The PDK used here is ASAP7 with modified .lib files: the timing, capacitance and power values were changed, while the .lef, .gds and wire RC files are unchanged. All results below are for the modified .lib, and differ from what the original PDK gives.

<file path="config.mk">
export PLATFORM = asap7
export DESIGN_NAME = dynamic_crop
export DESIGN_NICKNAME = d
export VERILOG_FILES = /design/src/rtl/camera_pkg.sv /design/src/rtl/crop_position_counter.sv /design/src/rtl/dynamic_crop.sv
export SDC_FILE = /design/constraint.sdc
export NUM_CORES = 1
export LEC_CHECK = 0
export BUFFER_PORTS_ARGS = -buffer_cell BUFx2_ASAP7_75t_R
export CORE_ASPECT_RATIO = 2
export CORE_MARGIN = 1
export CORE_UTILIZATION = 40
export CORNER = TC
export CTS_BUF_LIST = BUFx8_ASAP7_75t_R
export DETAILED_ROUTE_END_ITERATION = 16
export PLACE_DENSITY = 0.65
export RECOVER_POWER = 25
export SLEW_MARGIN = 20
export SYNTH_ARGS = -nofsm -noshare
export SYNTH_HDL_FRONTEND = slang
export SYNTH_SLANG_ARGS = --single-unit
export TC_NLDM_LIB_FILES = /design/modified/asap7sc7p5t_AO_RVT_TT_nldm_211120.lib /design/modified/asap7sc7p5t_INVBUF_RVT_TT_nldm_220122.lib /design/modified/asap7sc7p5t_OA_RVT_TT_nldm_211120.lib /design/modified/asap7sc7p5t_SIMPLE_RVT_TT_nldm_211120.lib /design/modified/asap7sc7p5t_SEQ_RVT_TT_nldm_220123.lib
</file>
<file path="constraint.sdc">
# times in ps, capacitances in fF
create_clock -name clock_in -period 680 [get_ports clock_in]
set_clock_uncertainty 5 [all_clocks]
set_input_delay 102 -clock clock_in [delete_from_list [all_inputs] [get_ports clock_in]]
set_output_delay 102 -clock clock_in [all_outputs]
set_load 5 [all_outputs]
</file>
<file path="src/rtl/camera_pkg.sv">
// Shared types and helpers for the camera pixel pipeline crop and encoder setup.
package camera_pkg;

  typedef enum logic [1:0] {
    DECIMATE_1 = 2'd0,
    DECIMATE_2 = 2'd1,
    DECIMATE_4 = 2'd2,
    DECIMATE_8 = 2'd3
  } decimation_e;

  typedef enum logic [1:0] {
    WAIT_IDLE = 2'd0,
    ARMED     = 2'd1,
    ACTIVE    = 2'd2,
    SKIP      = 2'd3
  } crop_state_e;

  localparam int unsigned SIZE_CALC_WIDTH = 32;

  // Output dimension of a window span after 1-in-2^d decimation, rounding up.
  function automatic logic [SIZE_CALC_WIDTH-1:0] crop_size(
    input logic [SIZE_CALC_WIDTH-1:0] span,
    input decimation_e                decimation
  );
    logic [SIZE_CALC_WIDTH-1:0] round_up;
    round_up = (SIZE_CALC_WIDTH'(1) << decimation) - SIZE_CALC_WIDTH'(1);
    return (span + round_up) >> decimation;
  endfunction

endpackage

</file>
<file path="src/rtl/crop_position_counter.sv">
// Pixel x/y position tracking within a frame; both counters saturate instead of wrapping.
module crop_position_counter #(
  parameter int unsigned COORD_WIDTH = 11
) (
  input  logic                   clock_in,
  input  logic                   reset_in,
  input  logic                   line_valid,
  input  logic                   frame_valid,
  output logic [COORD_WIDTH-1:0] x_pos,
  output logic [COORD_WIDTH-1:0] y_pos
);

  localparam logic [COORD_WIDTH-1:0] COORD_MAX = '1;

  logic line_active;
  logic line_active_q;

  // Line strobes outside a frame do not move the counters.
  assign line_active = line_valid & frame_valid;

  always_ff @(posedge clock_in) begin
    if (reset_in) begin
      x_pos         <= '0;
      y_pos         <= '0;
      line_active_q <= 1'b0;
    end else begin
      line_active_q <= line_active;

      if (!line_active) begin
        x_pos <= '0;
      end else if (x_pos != COORD_MAX) begin
        x_pos <= x_pos + COORD_WIDTH'(1);
      end

      if (!frame_valid) begin
        y_pos <= '0;
      end else if (line_active_q && !line_active && (y_pos != COORD_MAX)) begin
        y_pos <= y_pos + COORD_WIDTH'(1);
      end
    end
  end

endmodule

</file>
<file path="src/rtl/dynamic_crop.sv">
// Runtime crop window with power-of-two decimation; window settings latch once per frame.
module dynamic_crop
  import camera_pkg::*;
#(
  parameter int unsigned DATA_WIDTH  = 10,
  parameter int unsigned CHANNELS    = 3,
  parameter int unsigned COORD_WIDTH = 11
) (
  input  logic                           clock_in,
  input  logic                           reset_in,
  input  logic [CHANNELS*DATA_WIDTH-1:0] data_in,
  input  logic                           line_valid_in,
  input  logic                           frame_valid_in,
  input  logic [COORD_WIDTH-1:0]         x_start_in,
  input  logic [COORD_WIDTH-1:0]         x_end_in,
  input  logic [COORD_WIDTH-1:0]         y_start_in,
  input  logic [COORD_WIDTH-1:0]         y_end_in,
  input  logic [1:0]                     decimation_in,
  output logic [CHANNELS*DATA_WIDTH-1:0] data_out,
  output logic                           line_valid_out,
  output logic                           frame_valid_out,
  output logic [COORD_WIDTH-1:0]         x_size_out,
  output logic [COORD_WIDTH-1:0]         y_size_out,
  output logic                           frame_done_out,
  output logic                           window_error_out
);

  localparam int unsigned PIXEL_WIDTH = CHANNELS * DATA_WIDTH;
  localparam int unsigned SPAN_WIDTH  = COORD_WIDTH + 1;

  crop_state_e state_q;
  crop_state_e state_d;

  logic                   frame_valid_q;
  logic [COORD_WIDTH-1:0] x_start_q;
  logic [COORD_WIDTH-1:0] x_end_q;
  logic [COORD_WIDTH-1:0] y_start_q;
  logic [COORD_WIDTH-1:0] y_end_q;
  decimation_e            decimation_q;

  logic [COORD_WIDTH-1:0] x_pos;
  logic [COORD_WIDTH-1:0] y_pos;

  logic                   frame_rise_c;
  logic                   frame_fall_c;
  logic                   window_empty_c;
  logic                   latch_c;
  logic                   done_c;
  logic                   active_c;
  logic                   keep_c;
  logic [COORD_WIDTH-1:0] x_lo_c;
  logic [COORD_WIDTH-1:0] x_hi_c;
  logic [COORD_WIDTH-1:0] y_lo_c;
  logic [COORD_WIDTH-1:0] y_hi_c;
  logic [1:0]             dec_c;
  logic [COORD_WIDTH-1:0] dec_mask_c;
  logic [COORD_WIDTH-1:0] x_off_c;
  logic [COORD_WIDTH-1:0] y_off_c;
  logic [SPAN_WIDTH-1:0]  x_span_c;
  logic [SPAN_WIDTH-1:0]  y_span_c;
  logic [COORD_WIDTH-1:0] x_size_c;
  logic [COORD_WIDTH-1:0] y_size_c;

  crop_position_counter #(
    .COORD_WIDTH (COORD_WIDTH)
  ) u_position (
    .clock_in    (clock_in),
    .reset_in    (reset_in),
    .line_valid  (line_valid_in),
    .frame_valid (frame_valid_in),
    .x_pos       (x_pos),
    .y_pos       (y_pos)
  );

  assign frame_rise_c   = frame_valid_in & ~frame_valid_q;
  assign frame_fall_c   = ~frame_valid_in & frame_valid_q;
  assign window_empty_c = (x_end_in <= x_start_in) || (y_end_in <= y_start_in);

  // Frame sequencing: latch on the rising frame edge, report done on the falling edge.
  always_comb begin
    state_d = state_q;
    latch_c = 1'b0;
    done_c  = 1'b0;
    case (state_q)
      WAIT_IDLE: begin
        if (!frame_valid_in) state_d = ARMED;
      end
      ARMED: begin
        if (frame_rise_c) begin
          latch_c = 1'b1;
          state_d = window_empty_c ? SKIP : ACTIVE;
        end
      end
      ACTIVE: begin
        if (frame_fall_c) begin
          done_c  = 1'b1;
          state_d = ARMED;
        end
      end
      SKIP: begin
        if (frame_fall_c) state_d = ARMED;
      end
      default: state_d = WAIT_IDLE;
    endcase
  end

  // The latch cycle's own pixel is judged against the window being latched.
  always_comb begin
    x_lo_c     = latch_c ? x_start_in : x_start_q;
    x_hi_c     = latch_c ? x_end_in : x_end_q;
    y_lo_c     = latch_c ? y_start_in : y_start_q;
    y_hi_c     = latch_c ? y_end_in : y_end_q;
    dec_c      = latch_c ? decimation_in : decimation_q;
    active_c   = latch_c ? ~window_empty_c : (state_q == ACTIVE);
    dec_mask_c = COORD_WIDTH'((32'd1 << dec_c) - 32'd1);
    x_off_c    = x_pos - x_lo_c;
    y_off_c    = y_pos - y_lo_c;
    keep_c     = active_c && line_valid_in && frame_valid_in &&
                 (x_pos >= x_lo_c) && (x_pos < x_hi_c) &&
                 (y_pos >= y_lo_c) && (y_pos < y_hi_c) &&
                 ((x_off_c & dec_mask_c) == '0) &&
                 ((y_off_c & dec_mask_c) == '0);
    x_span_c   = SPAN_WIDTH'(x_end_in) - SPAN_WIDTH'(x_start_in);
    y_span_c   = SPAN_WIDTH'(y_end_in) - SPAN_WIDTH'(y_start_in);
    x_size_c   = COORD_WIDTH'(crop_size(SIZE_CALC_WIDTH'(x_span_c), decimation_e'(decimation_in)));
    y_size_c   = COORD_WIDTH'(crop_size(SIZE_CALC_WIDTH'(y_span_c), decimation_e'(decimation_in)));
  end

  always_ff @(posedge clock_in) begin
    if (reset_in) begin
      state_q <= WAIT_IDLE;
    end else begin
      state_q <= state_d;
    end
  end

  // Shadow window and registered outputs.
  always_ff @(posedge clock_in) begin
    if (reset_in) begin
      frame_valid_q    <= 1'b0;
      x_start_q        <= '0;
      x_end_q          <= '0;
      y_start_q        <= '0;
      y_end_q          <= '0;
      decimation_q     <= DECIMATE_1;
      data_out         <= '0;
      line_valid_out   <= 1'b0;
      frame_valid_out  <= 1'b0;
      x_size_out       <= '0;
      y_size_out       <= '0;
      frame_done_out   <= 1'b0;
      window_error_out <= 1'b0;
    end else begin
      frame_valid_q <= frame_valid_in;
      if (latch_c) begin
        x_start_q        <= x_start_in;
        x_end_q          <= x_end_in;
        y_start_q        <= y_start_in;
        y_end_q          <= y_end_in;
        decimation_q     <= decimation_e'(decimation_in);
        x_size_out       <= x_size_c;
        y_size_out       <= y_size_c;
        window_error_out <= window_empty_c;
      end
      data_out        <= keep_c ? data_in : PIXEL_WIDTH'(0);
      line_valid_out  <= keep_c;
      frame_valid_out <= (state_d == ACTIVE);
      frame_done_out  <= done_c;
    end
  end

endmodule

</file>
<file path="asap7_excerpts/config.mk">
# From asap7/config.mk (excerpt)
# The design's config.mk overrides what is set with ?=.
export DONT_USE_CELLS          = *x1p*_ASAP7* *xp*_ASAP7*
export DONT_USE_CELLS          += SDF* ICG*
export IO_PLACER_H             ?= M4
export IO_PLACER_V             ?= M5
export PLACE_DENSITY ?= 0.60
export MIN_ROUTING_LAYER       ?= M2
export MIN_CLK_ROUTING_LAYER   ?= M4
export MAX_ROUTING_LAYER       ?= M7
</file>
<file path="asap7_excerpts/tech.lef">
# From asap7/lef/asap7_tech_1x_201209.lef (excerpt)
LAYER M1
  TYPE ROUTING ;
  DIRECTION VERTICAL ;
  PITCH 0.036 ;
  WIDTH 0.018 ;
END M1
LAYER M2
  TYPE ROUTING ;
  DIRECTION HORIZONTAL ;
  WIDTH 0.018 ;
  PITCH 0.045 0.036 ;
END M2
LAYER M3
  TYPE ROUTING ;
  DIRECTION VERTICAL ;
  PITCH 0.036 ;
  WIDTH 0.018 ;
END M3
LAYER M4
  TYPE ROUTING ;
  DIRECTION HORIZONTAL ;
  PITCH 0.048 ;
  WIDTH 0.024 ;
END M4
LAYER M5
  TYPE ROUTING ;
  DIRECTION VERTICAL ;
  PITCH 0.048 ;
  WIDTH 0.024 ;
END M5
LAYER M6
  TYPE ROUTING ;
  DIRECTION HORIZONTAL ;
  PITCH 0.064 ;
  WIDTH 0.032 ;
END M6
LAYER M7
  TYPE ROUTING ;
  DIRECTION VERTICAL ;
  PITCH 0.064 ;
  WIDTH 0.032 ;
  TYPE ROUTING ;
  DIRECTION VERTICAL ;
END M7
# From asap7/lef/asap7sc7p5t_28_R_1x_220121a.lef (excerpt)
SITE asap7sc7p5t
  CLASS CORE ;
  SIZE 0.054 BY 0.270 ;
END asap7sc7p5t
</file>
<file path="asap7_excerpts/setRC.tcl">
# From asap7/setRC.tcl (excerpt)
# kohm/um and fF/um, for estimates until the routed wires are extracted.
set_layer_rc -layer M2 -resistance 4.62311E-02 -capacitance 1.84542E-01
set_layer_rc -layer M3 -resistance 3.63251E-02 -capacitance 1.53955E-01
set_layer_rc -layer M4 -resistance 2.03083E-02 -capacitance 1.89434E-01
set_layer_rc -layer M5 -resistance 1.93005E-02 -capacitance 1.71593E-01
set_layer_rc -layer M6 -resistance 1.18619E-02 -capacitance 1.76146E-01
set_layer_rc -layer M7 -resistance 1.25311E-02 -capacitance 1.47030E-01
set_wire_rc -signal -resistance 3.23151E-02 -capacitance 1.73323E-01
set_wire_rc -clock -resistance 5.13971E-02 -capacitance 1.44549E-01
</file>
<file path="asap7_excerpts/modified/cells.lib">
/* Modified .lib (not the original ASAP7 values) */
/* An excerpt, not the whole library; the values are the modified ones that the flow read. Cells:
   for some kinds of gate, the type with the most total area after synthesis (run 1). It also covers
   part of the worst setup path after layout (run 1). Delay tables are given for some arcs of that
   path, cut to the rows and columns near its slews and loads. Where several tables fit an arc's
   edges, the slowest sets its delay; tables that set no delay on this path are left out. The other
   tables are samples, cut to their first index points. Units and nominal conditions, the same in
   each file, are given once. Other cells, attributes and tables are omitted. */
/* /design/modified/asap7sc7p5t_AO_RVT_TT_nldm_211120.lib (modified) */
library (asap7sc7p5t_AO_RVT_TT_nldm_211120) {
  delay_model : table_lookup;
  capacitive_load_unit (1,ff);
  leakage_power_unit : "1pW";
  time_unit : "1ps";
  voltage_unit : "1V";
  nom_voltage : 0.7;
  lu_table_template (delay_template_7x7_x1) {
    variable_1 : input_net_transition;
    variable_2 : total_output_net_capacitance;
  }
  cell (AO21x1_ASAP7_75t_R) {
    area : 0.08748;
    leakage_power () {
      value : 105.56;
    }
    pin (Y) {
      direction : output;
      function : "(A1 * A2) + (B)";
      timing () {
        related_pin : "B";
        timing_sense : positive_unate;
        timing_type : combinational;
        when : "(!A1 * A2)";
        cell_fall (delay_template_7x7_x1) {
          index_1 ("10, 20");
          index_2 ("2.88, 5.76, 11.52");
          values ( \
            "32.4995, 42.8547, 62.9633", \
            "35.2253, 45.5881, 65.7025" \
          );
        }
      }
    }
    pin (A1) {
      direction : input;
      capacitance : 0.522663;
    }
    pin (A2) {
      direction : input;
      capacitance : 0.535819;
    }
    pin (B) {
      direction : input;
      capacitance : 0.536493;
    }
  }
}
/* /design/modified/asap7sc7p5t_INVBUF_RVT_TT_nldm_220122.lib (modified) */
library (asap7sc7p5t_INVBUF_RVT_TT_nldm_211120) {
  lu_table_template (delay_template_7x7_x1) {
    variable_1 : input_net_transition;
    variable_2 : total_output_net_capacitance;
  }
  power_lut_template (power_template_7x7_x1) {
    variable_1 : input_transition_time;
    variable_2 : total_output_net_capacitance;
  }
  cell (BUFx2_ASAP7_75t_R) {
    area : 0.0729;
    leakage_power () {
      value : 122.783;
    }
    pin (Y) {
      direction : output;
      function : "A";
      internal_power () {
        related_pin : "A";
        rise_power (power_template_7x7_x1) {
          index_1 ("5, 10, 20");
          index_2 ("1.44, 2.88");
          values ( \
            "0.172055, 0.180283", \
            "0.168447, 0.175991", \
            "0.160935, 0.165752" \
          );
        }
      }
    }
    pin (A) {
      direction : input;
      capacitance : 0.368653;
    }
  }
  cell (BUFx6f_ASAP7_75t_R) {
    area : 0.1458;
    pin (Y) {
      direction : output;
      function : "A";
      timing () {
        related_pin : "A";
        timing_sense : positive_unate;
        timing_type : combinational;
        cell_rise (delay_template_7x7_x1) {
          index_1 ("40, 80, 160");
          index_2 ("11.52, 23.04, 46.08, 92.16");
          values ( \
            "26.7565, 33.5388, 46.6936, 72.9331", \
            "32.6963, 39.4873, 52.6739, 78.8663", \
            "40.7031, 47.5168, 60.6407, 86.8785" \
          );
        }
      }
    }
    pin (A) {
      direction : input;
      capacitance : 0.82998;
    }
  }
  cell (INVx1_ASAP7_75t_R) {
    area : 0.04374;
    leakage_power () {
      value : 74.1803;
    }
    pin (Y) {
      direction : output;
      function : "!A";
      timing () {
        related_pin : "A";
        timing_sense : negative_unate;
        timing_type : combinational;
        cell_fall (delay_template_7x7_x1) {
          index_1 ("20, 40");
          index_2 ("1.44, 2.88, 5.76");
          values ( \
            "10.6994, 14.7214, 22.1576", \
            "14.2581, 19.6666, 28.0392" \
          );
        }
      }
    }
    pin (A) {
      direction : input;
      capacitance : 0.477345;
    }
  }
}
/* /design/modified/asap7sc7p5t_OA_RVT_TT_nldm_211120.lib (modified) */
library (asap7sc7p5t_OA_RVT_TT_nldm_211120) {
  lu_table_template (delay_template_7x7_x1) {
    variable_1 : input_net_transition;
    variable_2 : total_output_net_capacitance;
  }
  cell (OA211x2_ASAP7_75t_R) {
    area : 0.11664;
    leakage_power () {
      value : 163.199;
    }
    pin (Y) {
      direction : output;
      function : "(A1 * B * C) + (A2 * B * C)";
      timing () {
        related_pin : "C";
        timing_sense : positive_unate;
        timing_type : combinational;
        when : "(A1 * A2 * B)";
        cell_fall (delay_template_7x7_x1) {
          index_1 ("10, 20");
          index_2 ("1.44, 2.88, 5.76");
          values ( \
            "32.8507, 36.3174, 41.7915", \
            "35.7884, 39.2514, 44.7001" \
          );
        }
      }
    }
    pin (A1) {
      direction : input;
      capacitance : 0.434402;
    }
    pin (A2) {
      direction : input;
      capacitance : 0.460048;
    }
    pin (B) {
      direction : input;
      capacitance : 0.350493;
    }
    pin (C) {
      direction : input;
      capacitance : 0.359964;
    }
  }
}
/* /design/modified/asap7sc7p5t_SIMPLE_RVT_TT_nldm_211120.lib (modified) */
library (asap7sc7p5t_SIMPLE_RVT_TT_nldm_211120) {
  lu_table_template (delay_template_7x7_x1) {
    variable_1 : input_net_transition;
    variable_2 : total_output_net_capacitance;
  }
  power_lut_template (power_template_7x7_x1) {
    variable_1 : input_transition_time;
    variable_2 : total_output_net_capacitance;
  }
  cell (AND2x2_ASAP7_75t_R) {
    area : 0.08748;
    leakage_power () {
      value : 161.769;
    }
    pin (Y) {
      direction : output;
      function : "(A * B)";
      internal_power () {
        related_pin : "B";
        rise_power (power_template_7x7_x1) {
          index_1 ("5, 10, 20");
          index_2 ("1.44, 2.88");
          values ( \
            "0.210116, 0.219629", \
            "0.206058, 0.215466", \
            "0.198748, 0.204208" \
          );
        }
      }
    }
    pin (A) {
      direction : input;
      capacitance : 0.362494;
    }
    pin (B) {
      direction : input;
      capacitance : 0.394741;
    }
  }
  cell (AND5x1_ASAP7_75t_R) {
    area : 0.11664;
    pin (Y) {
      direction : output;
      function : "(A * B * C * D * E)";
      timing () {
        related_pin : "B";
        timing_sense : positive_unate;
        timing_type : combinational;
        cell_fall (delay_template_7x7_x1) {
          index_1 ("5, 10, 20, 40");
          index_2 ("11.52, 23.04, 46.08");
          values ( \
            "39.0147, 65.5467, 118.544", \
            "40.2957, 66.8318, 119.81", \
            "42.9544, 69.492, 122.492", \
            "47.6322, 74.1723, 127.166" \
          );
        }
      }
    }
    pin (A) {
      direction : input;
      capacitance : 0.38659;
    }
    pin (B) {
      direction : input;
      capacitance : 0.350747;
    }
    pin (C) {
      direction : input;
      capacitance : 0.35005;
    }
    pin (D) {
      direction : input;
      capacitance : 0.35113;
    }
    pin (E) {
      direction : input;
      capacitance : 0.378768;
    }
  }
  cell (FAx1_ASAP7_75t_R) {
    area : 0.20412;
    leakage_power () {
      value : 250.383;
    }
    pin (CON) {
      direction : output;
      function : "(!A * !B) + (!A * !CI) + (!B * !CI)";
      timing () {
        related_pin : "A";
        timing_sense : negative_unate;
        timing_type : combinational;
        when : "(B * !CI)";
        cell_rise (delay_template_7x7_x1) {
          index_1 ("10, 20, 40");
          index_2 ("0.72, 1.44");
          values ( \
            "15.1543, 19.2972", \
            "17.2394, 21.377", \
            "20.963, 25.2658" \
          );
        }
      }
    }
    pin (SN) {
      direction : output;
      function : "(A * B * !CI) + (A * !B * CI) + (!A * B * CI) + (!A * !B * !CI)";
    }
    pin (A) {
      direction : input;
      capacitance : 1.80869;
    }
    pin (B) {
      direction : input;
      capacitance : 1.97674;
    }
    pin (CI) {
      direction : input;
      capacitance : 1.47952;
    }
  }
  cell (NAND2x1_ASAP7_75t_R) {
    area : 0.08748;
    leakage_power () {
      value : 87.5861;
    }
    pin (Y) {
      direction : output;
      function : "(!A) + (!B)";
      timing () {
        related_pin : "A";
        timing_sense : negative_unate;
        timing_type : combinational;
        cell_rise (delay_template_7x7_x1) {
          index_1 ("5, 10, 20");
          index_2 ("0.72, 1.44, 2.88");
          values ( \
            "9.54693, 12.274, 17.593", \
            "11.1251, 13.9417, 19.2429", \
            "14.4906, 17.2541, 22.6211" \
          );
        }
      }
    }
    pin (A) {
      direction : input;
      capacitance : 0.901067;
    }
    pin (B) {
      direction : input;
      capacitance : 0.901201;
    }
  }
  cell (NOR2x1_ASAP7_75t_R) {
    area : 0.08748;
    leakage_power () {
      value : 133.762;
    }
    pin (Y) {
      direction : output;
      function : "(!A * !B)";
      timing () {
        related_pin : "B";
        timing_sense : negative_unate;
        timing_type : combinational;
        cell_fall (delay_template_7x7_x1) {
          index_1 ("20, 40, 80");
          index_2 ("0.72, 1.44, 2.88");
          values ( \
            "14.8363, 18.8393, 25.2311", \
            "19.4034, 24.8595, 33.2795", \
            "25.6393, 32.9698, 44.5826" \
          );
        }
      }
    }
    pin (A) {
      direction : input;
      capacitance : 0.89121;
    }
    pin (B) {
      direction : input;
      capacitance : 0.90529;
    }
  }
  cell (OR3x1_ASAP7_75t_R) {
    area : 0.08748;
    leakage_power () {
      value : 118.544;
    }
    pin (Y) {
      direction : output;
      function : "(A) + (B) + (C)";
      timing () {
        related_pin : "A";
        timing_sense : positive_unate;
        timing_type : combinational;
        cell_rise (delay_template_7x7_x1) {
          index_1 ("20, 40, 80, 160");
          index_2 ("2.88, 5.76, 11.52");
          values ( \
            "26.4811, 37.815, 60.3271", \
            "30.3221, 41.7415, 64.2484", \
            "35.2658, 46.6847, 69.3662", \
            "41.6313, 52.9659, 75.5824" \
          );
        }
      }
    }
    pin (A) {
      direction : input;
      capacitance : 0.502783;
    }
    pin (B) {
      direction : input;
      capacitance : 0.470103;
    }
    pin (C) {
      direction : input;
      capacitance : 0.470346;
    }
  }
  cell (XNOR2x2_ASAP7_75t_R) {
    area : 0.16038;
    leakage_power () {
      value : 189.23;
    }
    pin (Y) {
      direction : output;
      function : "(A * B) + (!A * !B)";
      timing () {
        related_pin : "A";
        timing_sense : positive_unate;
        timing_type : combinational;
        when : "B";
        cell_rise (delay_template_7x7_x1) {
          index_1 ("5, 10");
          index_2 ("1.44, 2.88, 5.76");
          values ( \
            "16.7581, 19.5862, 24.4431", \
            "17.6417, 20.4695, 25.3273" \
          );
        }
      }
    }
    pin (A) {
      direction : input;
      capacitance : 0.904569;
    }
    pin (B) {
      direction : input;
      capacitance : 0.874524;
    }
  }
}
/* /design/modified/asap7sc7p5t_SEQ_RVT_TT_nldm_220123.lib (modified) */
library (asap7sc7p5t_SEQ_RVT_TT_nldm_220123) {
  lu_table_template (delay_template_7x7) {
    variable_1 : input_net_transition;
    variable_2 : total_output_net_capacitance;
  }
  power_lut_template (passive_power_template_7x1) {
    variable_1 : input_transition_time;
  }
  cell (DFFHQNx1_ASAP7_75t_R) {
    area : 0.2916;
    leakage_power () {
      value : 220.548;
    }
    pin (QN) {
      direction : output;
      function : "IQN";
      timing () {
        related_pin : "CLK";
        timing_sense : non_unate;
        timing_type : rising_edge;
        cell_fall (delay_template_7x7) {
          index_1 ("5, 10, 20");
          index_2 ("5.76, 11.52");
          values ( \
            "59.9518, 77.2824", \
            "61.4122, 78.7385", \
            "64.1626, 81.495" \
          );
        }
      }
    }
    pin (CLK) {
      direction : input;
      capacitance : 0.417768;
      internal_power () {
        when : "(!D * !QN)";
        fall_power (passive_power_template_7x1) {
          index_1 ("5, 10");
          values ( \
            "0.436116, 0.433508" \
          );
        }
      }
    }
    pin (D) {
      direction : input;
      capacitance : 0.491763;
    }
    ff (IQN,IQNN) {
      clocked_on : "CLK";
      next_state : "!D";
    }
  }
}
</file>
Results with the modified .lib:
== Cells and area after synthesis (run 1), for the excerpt's cell types ==
{| class="wikitable"
|+ Instances and area
! cell !! count !! area of all instances (um2)
|-
| DFFHQNx1 || 128 || 37.325
|-
| AND2x2 || 122 || 10.673
|-
| BUFx2 || 101 || 7.363
|-
| AO21x1 || 83 || 7.261
|-
| INVx1 || 117 || 5.118
|-
| OA211x2 || 40 || 4.666
|-
| XNOR2x2 || 29 || 4.651
|-
| NOR2x1 || 49 || 4.287
|-
| NAND2x1 || 43 || 3.762
|-
| OR3x1 || 26 || 2.274
|-
| FAx1 || 10 || 2.041
|-
| AND5x1 || 2 || 0.233
|-
| BUFx6f || 1 || 0.146
|-
| types not in the excerpt (31) || 293 || 37.354
|-
| total || 1044 || 127.152
|}

== Worst setup path after layout (run 1), arc by arc ==
With extracted wires. A load is pins plus wire; the timer also models wire resistance, so a delay can differ from the table's value at that load.

* Kind: reg-to-reg
* Launch clock arrival: 47.4 ps

{| class="wikitable"
|+ Arc by arc
! cell !! arc !! edge in and out !! input wire delay (ps) !! slew at the input (ps) !! load capacitance (fF) !! cell delay (ps) !! output arrival (ps)
|-
| DFFHQNx1 || CLK -> QN || rise -> fall || 0.0 || 12.8 || 8.31 || 69.4 || 116.8
|-
| INVx1 || A -> Y || fall -> rise || 0.4 || 61.3 || 4.04 || 31.2 || 148.4
|-
| OR3x1 || A -> Y || rise -> rise || 0.6 || 40.2 || 11.15 || 62.1 || 211.1
|-
| BUFx6f || A -> Y || rise -> rise || 1.4 || 104.6 || 25.41 || 39.5 || 251.9
|-
| NOR2x1 || B -> Y || rise -> fall || 1.8 || 40.8 || 0.68 || 19.2 || 273.0
|-
| AO21x1 || B -> Y || fall -> fall || 0.1 || 18.7 || 2.93 || 35.0 || 308.0
|-
| FAx1 || A -> CON || fall -> rise || 0.2 || 26.9 || 0.55 || 17.5 || 325.7
|-
| INVx1 || A -> Y || rise -> fall || 0.0 || 23.9 || 1.54 || 11.7 || 337.3
|-
| FAx1 || CI -> CON || fall -> rise || 0.1 || 12.9 || 1.28 || 18.4 || 355.8
|-
| FAx1 || CON -> SN || rise -> fall || 0.0 || 31.3 || 0.58 || 11.2 || 367.0
|-
| AND2x2 || B -> Y || fall -> fall || 0.1 || 18.8 || 0.48 || 15.5 || 382.6
|-
| OA211x2 || A2 -> Y || fall -> fall || 0.0 || 5.1 || 0.50 || 24.6 || 407.2
|-
| OA211x2 || A2 -> Y || fall -> fall || 0.0 || 10.4 || 1.00 || 27.0 || 434.3
|-
| OA211x2 || A1 -> Y || fall -> fall || 0.1 || 11.7 || 0.40 || 25.9 || 460.3
|-
| OA211x2 || C -> Y || fall -> fall || 0.0 || 10.2 || 0.46 || 30.5 || 490.9
|-
| AND5x1 || B -> Y || fall -> fall || 0.0 || 10.3 || 16.63 || 45.2 || 536.1
|-
| AND2x2 || B -> Y || fall -> fall || 11.7 || 98.6 || 0.52 || 28.9 || 576.7
|}

* Arrival time: 576.7 ps
* Data required time: 720.9 ps
* Slack: 144.2 ps

Results with the modified .lib:
==> impl_metrics.csv, run 1 <==
group,metric,value,unit
synthesis,ys_types,44,
detailed_routing,avgViaCountPerCell,6.91,
sta,relSlewSlack,0.577,
power,p_per_area,3810,nW/um2
synthesis,synth-async-reset-ratio,0,
power,seqPwrFrac,0.342,
synthesis,synthFlopType,"DFFHQNx1",
synthesis,synth_seq_area_share,0.294,
grt,grt_pass1_vias,8388,
synthesis,ys_seq_elements,128,
layout,post-route-util,0.445,
sta,fmax,1870,MHz
job,maxCapViolCount,0,
synthesis,syn_area,127,um2
setup_path,critPathMaxFanout,31,
synthesis,syn_area_per_cell,0.122,um2
floorplan,dieWidth,14.6,um
detailed_routing,vias,8966,
setup_path,r2r-start,"state_q[1]",
layout,drive_above_1_share,0.425,
detailed_routing,drc,0,
layout,design_area,140,um2
sta,period_needed,536,ps
worst_hold_path,worstHoldPathType,"flop to flop",
floorplan,die_h,27.2,um
layout,num-fill-cells,1594,
detailed_routing,drtIter0Drc,176,
setup_path,cp.required,721,ps
grt,grt_pass1_wl,4110,um
clock_network,holdBufCountCts,0,
sta,finalHoldViolations,0,
place,io_buffers,135,
power,ir_drop,1.25,mV
floorplan,initial_core_util,0.404,
sta,finalSetupViolations,0,
detailed_routing,routed_wl,2640,um
detailed_routing,dr_wl_m4,236,um
detailed_routing,dr.pass1.iters,4,
floorplan,io_pins,136,
setup_path,arrival,577,ps
power,swShare,0.331,
power,switchingPower,0.176,mW
clock_network,cts_resized,0,
clock_network,clkSlewWorstSetupHoldPaths,13,ps
place,pre_cts_ws,97.6,ps
sta,drv_slew,0,
setup_path,reg2reg_depth,15,
layout,ff_latch_area,37.3,um2
layout,area_delta_synth_final,10.0,%
floorplan,num_rows,93,
setup_path,crit_start,"state_q[1]",
clock_network,clock_latency,50,ps
clock_network,clock_path_buffers,2,
sta,worstMarginPinSlew,135,ps
grt,grt_overflow_total,0,
detailed_routing,wire_per_inst,2.04,um
clock_network,clock-sinks,128,
floorplan,die_area,398,um2
layout,antenna_cells,0,
setup_path,critical_path.endpoint_type,"flop",
synthesis,synth_warnings,1,
sta,worst_slack,144,ps
clock_network,cts.htree.levels,4,
grt,grtUsageTotal,0.0808,
layout,nNetsFinal,1189,
setup_path,cpPeakStageDelay,69,ps
power,pwr-share-clk,0.336,
synthesis,synth_fp_nets,1134,
setup_path,critPathKind,"flop to flop",
setup_path,slowest_stage,"DFFHQNx1",
synthesis,synthCells,1044,
grt,grt_max_degree,57,
place,routabilityCongestion,0.589,
power,p_int,0.357,mW
run_status,outcome,"finished, final reports clean",
clock_network,cts_inserted_buffers,17,
setup_path,start_kind,"flop",
clock_network,cts-root-buf,"BUFx8",
power,finalPower,0.533,mW
setup_path,r2r-end,"data_out[14]",
setup_path,path_cells,"INVx1, OR3x1, BUFx6f, NOR2x1, AO21x1, FAx1, INVx1, FAx1, AND2x2, OA211x2, OA211x2, OA211x2, OA211x2, AND5x1, AND2x2",
detailed_routing,dr_wl_m3,1330,um
sta,min_period_over_period,0.788,
layout,multi_input_area,76.9,um2
setup_path,worst-r2r-setup-slack,144,ps
detailed_routing,wl_m2,996,um
sta,fin_setup_tns,0,ps
place,place_area,136,um2
power,power_frac_comb,0.322,
power,leakage,123,nW
worst_hold_path,min_path_cells,2,
clock_network,cts_setup_buffers,0,
clock_network,cts_tree,"built",
place,hpwlAfterDp,2040,um
floorplan,core,315,um2
setup_path,cp_common_cell,"OA211x2",
setup_path,crit_path_end,"data_out[14]",
sta,rsz0062_at_grt,"false",
detailed_routing,ant_nets,0,
## cells in the mapped netlist (17+ instances only)
cell type,n,area [um2]
DFFHQNx1,128,37.3
AND2x2,122,10.7
INVx1,117,5.12
BUFx2,101,7.36
AO21x1,83,7.26
NOR2x1,49,4.29
NAND2x1,43,3.76
OA211x2,40,4.67
OA21x2,33,3.37
AND3x1,30,2.62
XNOR2x2,29,4.65
OR3x1,26,2.27
OAI21x1,25,2.92
XOR2x2,23,3.69
AOI21x1,21,2.45
OR2x2,17,1.49
## power by group through the flow
stage                     registers (mW)  clock network, mW  logic, mW
after floorplan                    0.186                  0      0.149
after global placement             0.187                  0      0.171
after detailed placement           0.187                  0      0.171
after CTS                          0.183              0.182      0.172
after global routing               0.183              0.190      0.180
final                              0.183              0.179      0.171
## how the worst min path moves through the flow
stage	startpoint	endpoint
floorplan	y_size_out[4]	y_size_out[4]
global placement	y_end_q[0]	y_end_q[0]
detailed placement	x_size_out[5]	x_size_out[5]
CTS	y_end_q[0]	y_end_q[0]
global route	y_end_q[0]	y_end_q[0]
finish	y_end_q[0]	y_end_q[0]
## state kept, by name, summed over array words and instances, names as in the netlist, 2 cells and up
signal            cells
x_size_out           11
y_end_q              11
y_start_q            11
u_position.y_pos     11
data_out             30
y_size_out           11
u_position.x_pos     11
state_q               2
decimation_q          2
x_start_q            11
x_end_q              11
## through the flow
step	hold slack [ps]	instances
after CTS	45.9	1298
after floorplan	43.9	1044
after detailed placement	45.6	1266
final	45.7	1298
after global placement	45.4	1266
after global routing	46.9	1298
## final cells by class
class                   instances  share of cell area
multi-input cells             694               0.550
clock inverters                15              0.0112
repair buffers                141              0.0756
clock buffers                  17              0.0213
flip-flops and latches        128               0.267
inverters                     117              0.0366
well taps                     186              0.0388
## layout by cell type (no fill, tap or decap), types with 5 or more instances in the layout
master	instances
BUFx2	137
DFFHQNx1	128
AND2x2	122
INVx1	117
AO21x1	83
NOR2x1	49
NAND2x1	43
OA211x2	40
OA21x2	33
AND3x1	30
XNOR2x2	29
OR3x1	26
OAI21x1	25
XOR2x2	23
AOI21x1	21
OR2x2	17
BUFx8	17
AND4x1	16
OR4x1	15
AOI211x1	15
MAJx2	14
AO221x1	10
FAx1	10
AO22x1	9
AOI22x1	8
OA22x2	8
AOI221x1	7
NAND3x1	6
AO32x1	5
NOR3x1	5
## kinds of logic (layout without fill, tap and decap cells)
group | count (synthesis) | after routing | synth area share
and+or+nand+nor | 338 | 338 | 0.246
xor gates and xnor gates | 55 | 55 | 0.0697
AOI/OAI and AO/OA | 277 | 277 | 0.259
adders and majority gates | 24 | 24 | 0.0305
DFF | 128 | 128 | 0.294
buffers and inverters | 222 | 290 | 0.101
## routing by layer
metal  GRT usage  vias to the layer above  share of wire
M1             -                     3585              -
M2         0.174                     4875           0.38
M3         0.169                      428           0.50
M4        0.0271                       78          0.089
M5        0.0227                        0          0.030
M6             0                        0              0
M7             0                        -              0
## worst max-delay path: cells and delay by family (launching register included)
family,cells,cell delay [ps]
buffers and inverters,3,82
adders and majority gates,2,47
AOI/OAI and AO/OA,5,143
DFF,1,69
and+or+nand+nor,5,171
No activity file was read; power rests on OpenSTA's default activity.
==> run 2: changes to the inputs <==
Settings changed: PLACE_DENSITY 0.65 to 0.67.
Clock period 680 ps to 430 ps, I/O delays scaled along.
Results with the modified .lib:
==> run 2 against run 1 <==
  * Power is 65% higher
  * Cell count is 4.1% higher
  * Die area stayed put
  * Largest cell class unchanged
==> impl_metrics.csv, run 2 (synthesized netlist as in run 1, its figures left out) <==
group,metric,value,unit
run_status,outcome,"finished, final reports clean",
floorplan,dieWidth,14.6,um
sta,worstMarginPinSlew,141,ps
clock_network,clkSlewWorstSetupHoldPaths,13,ps
clock_network,clock-sinks,128,
grt,grt_pass1_wl,4330,um
power,switchingPower,0.286,mW
clock_network,cts_inserted_buffers,17,
setup_path,worst-r2r-setup-slack,13,ps
power,swShare,0.326,
layout,drive_above_1_share,0.452,
worst_hold_path,min_path_cells,2,
power,leakage,137,nW
detailed_routing,vias,9190,
clock_network,clock_path_buffers,2,
setup_path,critical_path.endpoint_type,"flop",
layout,final_common_cell,"BUFx2",
sta,relSlewSlack,0.559,
power,power_frac_comb,0.349,
detailed_routing,wire_per_inst,2.02,um
grt,grt_overflow_total,0,
floorplan,initial_core_util,0.404,
worst_hold_path,worstHoldPathType,"input pin to flop",
place,hpwlAfterDp,2170,um
floorplan,die_h,27.2,um
worst_hold_path,min_from,"data_in[0]",
setup_path,cp.required,470,ps
worst_hold_path,whs_endpoint,"data_out[0]",
power,pwr-share-clk,0.323,
sta,finalSetupViolations,0,
power,seqPwrFrac,0.328,
place,routabilityCongestion,0.591,
layout,antenna_cells,0,
setup_path,r2r-end,"data_out[21]",
sta,finalHoldViolations,0,
power,ir_drop,1.96,mV
clock_network,cts_tree,"built",
sta,drv_slew,0,
detailed_routing,drtIter0Drc,192,
sta,fin_setup_tns,0,ps
power,finalPower,0.878,mW
floorplan,num_rows,93,
floorplan,core,315,um2
layout,regMostFlops,"data_out",
detailed_routing,ant_nets,0,
setup_path,crit_start,"y_end_in[0]",
grt,grt_pass1_vias,8920,
layout,largest_register_ff_count,30,
layout,final_cell_mix,"BUFx2, DFFHQNx1, INVx1, AND2x2, AO21x1",
setup_path,arrival,461,ps
grt,grt_max_degree,56,
setup_path,r2r-start,"frame_valid_q",
floorplan,die_area,398,um2
setup_path,reg2reg_depth,16,
place,io_buffers,135,
layout,area_delta_synth_final,16.8,%
sta,period_needed,421,ps
power,p_int,0.591,mW
layout,num-fill-cells,1576,
layout,nNetsFinal,1243,
layout,instances_no_fill,1351,
setup_path,critPathKind,"input pin to flop",
job,maxCapViolCount,0,
detailed_routing,drc,0,
place,placed_cells,1318,
clock_network,cts-root-buf,"BUFx8",
detailed_routing,avgViaCountPerCell,6.80,
detailed_routing,dr.pass1.iters,3,
clock_network,cts.htree.levels,4,
grt,grtUsageTotal,0.0850,
floorplan,io_pins,136,
clock_network,clock_latency,50,ps
sta,rsz0062_at_grt,"false",
setup_path,critPathMaxFanout,8,
power,p_per_area,5910,nW/um2
detailed_routing,routed_wl,2720,um
setup_path,start_kind,"input pin",
clock_network,holdBufCountCts,0,
sta,min_period_over_period,0.980,
sta,fmax,2370,MHz
==> run 2: final cells by class <==
type | count | area [um2] | area share
Tap cell | 186 | 5.42 | 0.0365
Clock inverter | 14 | 1.92 | 0.0130
Multi-Input combinational cell | 694 | 77.4 | 0.521
Sequential cell | 128 | 37.3 | 0.251
Inverter | 117 | 5.15 | 0.0346
Clock buffer | 17 | 2.97 | 0.0200
Timing Repair Buffer | 195 | 18.4 | 0.124
==> run 2: worst max-delay path by stage <==
| stage | end | cells past startpoint |
|---|---|---|
| floorplan | data_out[0] | 22 |
| global placement | y_size_out[9] | 14 |
| detailed placement | y_size_out[9] | 14 |
| CTS | y_size_out[9] | 14 |
| global route | data_out[21] | 16 |
| finish | y_size_out[9] | 14 |
==> run 2: per-stage QoR <==
step | setup WS [ps] | hold slack, ps | instance area (um2) | utilization
final | 8.74 | 23.8 | 149 | 0.472
after global placement | -26.6 | 45.1 | 144 | 0.456
after detailed placement | -37.1 | 45.0 | 144 | 0.456
after floorplan | -24.1 | 43.9 | 129 | -
after CTS | 12.5 | 21.1 | 148 | 0.472
after global routing | 0.0225 | 19.6 | 149 | 0.472
==> run 2: power groups by stage <==
| stage | sequential (mW) | clock [mW] | combinational [mW] |
|---|---|---|---|
| 3_5_place_dp | 0.295 | 0 | 0.306 |
| 5_1_grt | 0.288 | 0.299 | 0.320 |
| 3_3_place_gp | 0.295 | 0 | 0.303 |
| 4_1_cts | 0.288 | 0.288 | 0.307 |
| 2_1_floorplan | 0.295 | 0 | 0.241 |
| 6_report | 0.288 | 0.284 | 0.306 |
==> run 2: layer usage <==
| layer | track usage | vias to the layer above | routed length (um) |
|---|---|---|---|
| M1 | - | 3693 | - |
| M6 | 0 | 0 | 0 |
| M3 | 0.183 | 424 | 1410 |
| M2 | 0.180 | 4980 | 1010 |
| M5 | 0.0232 | 0 | 87 |
| M4 | 0.0248 | 93 | 223 |
| M7 | 0 | - | 0 |
==> run 2: repair_timing <==
| item | in CTS | in global routing |
|---|---|---|
| setup buffers | 0 | 2 |
| gates resized for setup | 0 | 0 |
| endpoints found under the setup margin | 0 | 4 |
==> run 2: critical path, stage by stage <==
cell and delay (ps):
BUFx2 17, INVx2 8, AND2x4 13, FAx1 16, OR2x2 28, AO221x1 35, AO32x1 46, XNOR2x1 20
OR5x1 53, AO211x2 42, NOR3x2 27, NOR2x1 23, AO32x1 38, AO21x2 28
==> run 3: changes to the inputs <==
Settings changed: BUFFER_PORTS_ARGS -buffer_cell BUFx2_ASAP7_75t_R to not set, DONT_BUFFER_PORTS set to 1, PLACE_DENSITY 0.67 to 0.63.
Clock period 430 ps to 360 ps, I/O delays scaled along.
Results with the modified .lib:
==> run 3 against run 2 <==
  * The run now ends with setup timing unresolved
  * Die area stayed put
  * Via count is 1.1% lower
  * Design area is 1.2% higher
  * Register-to-register slack worse by 61 ps
  * Critical path depth is 1 higher
  * Sequential share of layout area is 0.29 points lower
  * Power is 23% higher
  * Highest routed layer unchanged
  * Setup slack worse by 57 ps
  * Hold slack worse by 18 ps
  * Wire length is 5.5% higher
==> impl_metrics.csv, run 3 (synthesized netlist as in run 1, its figures left out) <==
group,metric,value,unit
layout,largest_register_ff_count,30,
power,ir_drop,2.53,mV
worst_hold_path,worstHoldPathType,"input pin to flop",
setup_path,critPathKind,"flop to flop",
layout,instances_no_fill,1294,
setup_path,cpPeakStageDelay,48,ps
floorplan,initial_core_util,0.404,
clock_network,cts_tree,"built",
clock_network,cts-root-buf,"BUFx8",
setup_path,critPathMaxFanout,8,
power,p_per_area,7170,nW/um2
layout,num-fill-cells,1545,
layout,ff_latch_area,37.3,um2
run_status,outcome,"complete, but fails checks",
clock_network,clock-sinks,128,
clock_network,clock_path_buffers,2,
detailed_routing,avgViaCountPerCell,7.02,
layout,nNetsFinal,1185,
detailed_routing,dr.pass1.iters,4,
worst_hold_path,min_path_cells,1,
detailed_routing,drtIter0Drc,175,
run_status,violations,"setup timing",
grt,use_m2,0.177,
floorplan,die_h,27.2,um
layout,final_cell_mix,"DFFHQNx1, AND2x2, INVx1",
grt,grt_pass1_wl,4420,um
layout,antenna_cells,0,
power,leakage,143,nW
layout,multi_input_area,78.6,um2
setup_path,cp_common_cell,"OA211x2",
sta,worstMarginPinSlew,155,ps
sta,drv_slew,0,
grt,grtUsagem4,0.0347,
worst_hold_path,min_from,"reset_in",
place,io_buffers,0,
layout,area_delta_synth_final,18.2,%
floorplan,core,315,um2
setup_path,critPathTopFamily,"compound AO/OA/AOI/OAI gates",
setup_path,path_cells,"NAND2x1, OR3x1, BUFx6f, AO21x1, OR2x2, FAx1, INVx1, FAx1, AND2x2, OA211x2, OA211x2, OA211x2, OA211x2, AND5x2, AND2x2",
sta,fmax,2450,MHz
place,routabilityCongestion,0.600,
setup_path,path_buf_inv,2,
floorplan,die_area,398,um2
grt,grtUsageTotal,0.0887,
sta,relSlewSlack,0.515,
place,placed_cells,1224,
setup_path,worst-r2r-setup-slack,-48,ps
clock_network,clock_latency,51,ps
floorplan,io_pins,136,
setup_path,reg2reg_depth,15,
place,hpwlAfterDp,2190,um
sta,rsz0062_at_grt,"true",
floorplan,dieWidth,14.6,um
layout,drive_above_1_share,0.433,
setup_path,cp.required,402,ps
clock_network,cts.htree.levels,4,
clock_network,cts_inserted_buffers,17,
layout,final_common_cell,"DFFHQNx1",
detailed_routing,wire_per_inst,2.22,um
layout,regMostFlops,"data_out",
setup_path,start_kind,"flop",
grt,grt_overflow_total,0,
sta,worst_slack,-48.4,ps
setup_path,arrival,450,ps
detailed_routing,routed_wl,2870,um
setup_path,r2r-end,"data_out[19]",
grt,grt_pass1_vias,8586,
sta,finalSetupViolations,37,
sta,finalHoldViolations,0,
job,maxCapViolCount,0,
clock_network,clkSlewWorstSetupHoldPaths,14,ps
detailed_routing,vias,9087,
setup_path,critical_path.endpoint_type,"flop",
sta,min_period_over_period,1.13,
setup_path,r2r-start,"frame_valid_q",
worst_hold_path,whs_endpoint,"y_end_q[10]",
grt,grt_max_degree,56,
sta,period_needed,408,ps
grt,use_m3,0.193,
detailed_routing,ant_nets,0,
sta,fin_setup_tns,-1474,ps
setup_path,slowest_stage,"DFFHQNx1",
layout,post-route-util,0.478,
floorplan,num_rows,93,
detailed_routing,drc,0,
grt,busiest_layer,"M3",
-- run 3: changes by cell type in the layout (fill, tap and decap cells not counted), moves of 2 or more --
| cell | delta |
|---|---|
| INVx4 | +2 |
| INVx1 | -6 |
| BUFx2 | -106 |
| INVx5 | -3 |
| NOR2x2 | +2 |
| CKINVDCx5p33 | +3 |
| CKINVDCx8 | +2 |
| BUFx6f | +45 |
| AND5x2 | +3 |
| INVx2 | +2 |
| NOR2x1 | -2 |
-- run 3: worst max-delay path by stage --
stage	startpoint	end	slack (ps)	cells past startpoint
2_1_floorplan	frame_valid_in	data_out[0]	-84	22
3_3_place_gp	y_end_in[0]	y_size_out[9]	-60	13
3_5_place_dp	y_end_in[0]	y_size_out[9]	-67	13
4_1_cts	frame_valid_q	data_out[25]	-46	15
5_1_grt	frame_valid_q	data_out[23]	-59	15
6_report	frame_valid_q	data_out[19]	-48	15
-- run 3: layer usage --
metal | vias up | wire length [um]
M7 | - | 0
M6 | 0 | 0
M5 | 0 | 104
M4 | 102 | 265
M3 | 418 | 1500
M2 | 4979 | 1000
M1 | 3588 | -
-- run 3: final cells by class --
class | count | area share
clock buffer | 17 | 0.0198
multi-input combinational | 697 | 0.523
sequential | 128 | 0.248
timing repair buffer | 134 | 0.114
clock inverter | 15 | 0.0233
inverter | 117 | 0.0352
tap | 186 | 0.0361
-- run 3: where the power goes --
part / switching, mW / total (mW) / internal (mW)
clock network: 0.182 / 0.365 / 0.183
registers: 0.00522 / 0.343 / 0.338
logic: 0.166 / 0.370 / 0.204
-- run 3: worst reg2reg max path, delay by kind of cell (launching register included) --
family | cells | stage delay, ps
flip-flops | 1 | 48
AND/OR/NAND/NOR | 6 | 132
buffers and inverters | 2 | 33
adder cells (fa/ha/maj) | 2 | 46
AO/OA/AOI/OAI | 5 | 141
-- run 3: timing repair --
item	CTS	global route
resized for setup	8	3
endpoints found under the hold margin	30	0
hold buffers	30	0
setup buffers	3	2
endpoints found under the setup margin	38	38
gates cloned	3	0
pin swaps	28	10
-- run 3: metrics by stage --
stage	setup WS (ps)	total power [mW]	area, um2	hold slack (ps)
finish	-48.4	1.08	150	5.44
global route	-59.0	1.12	150	0.803
CTS	-46.1	1.09	150	4.61
detailed placement	-66.7	0.707	140	45.6
global placement	-60.5	0.705	140	45.2
floorplan	-83.6	0.644	130	43.9
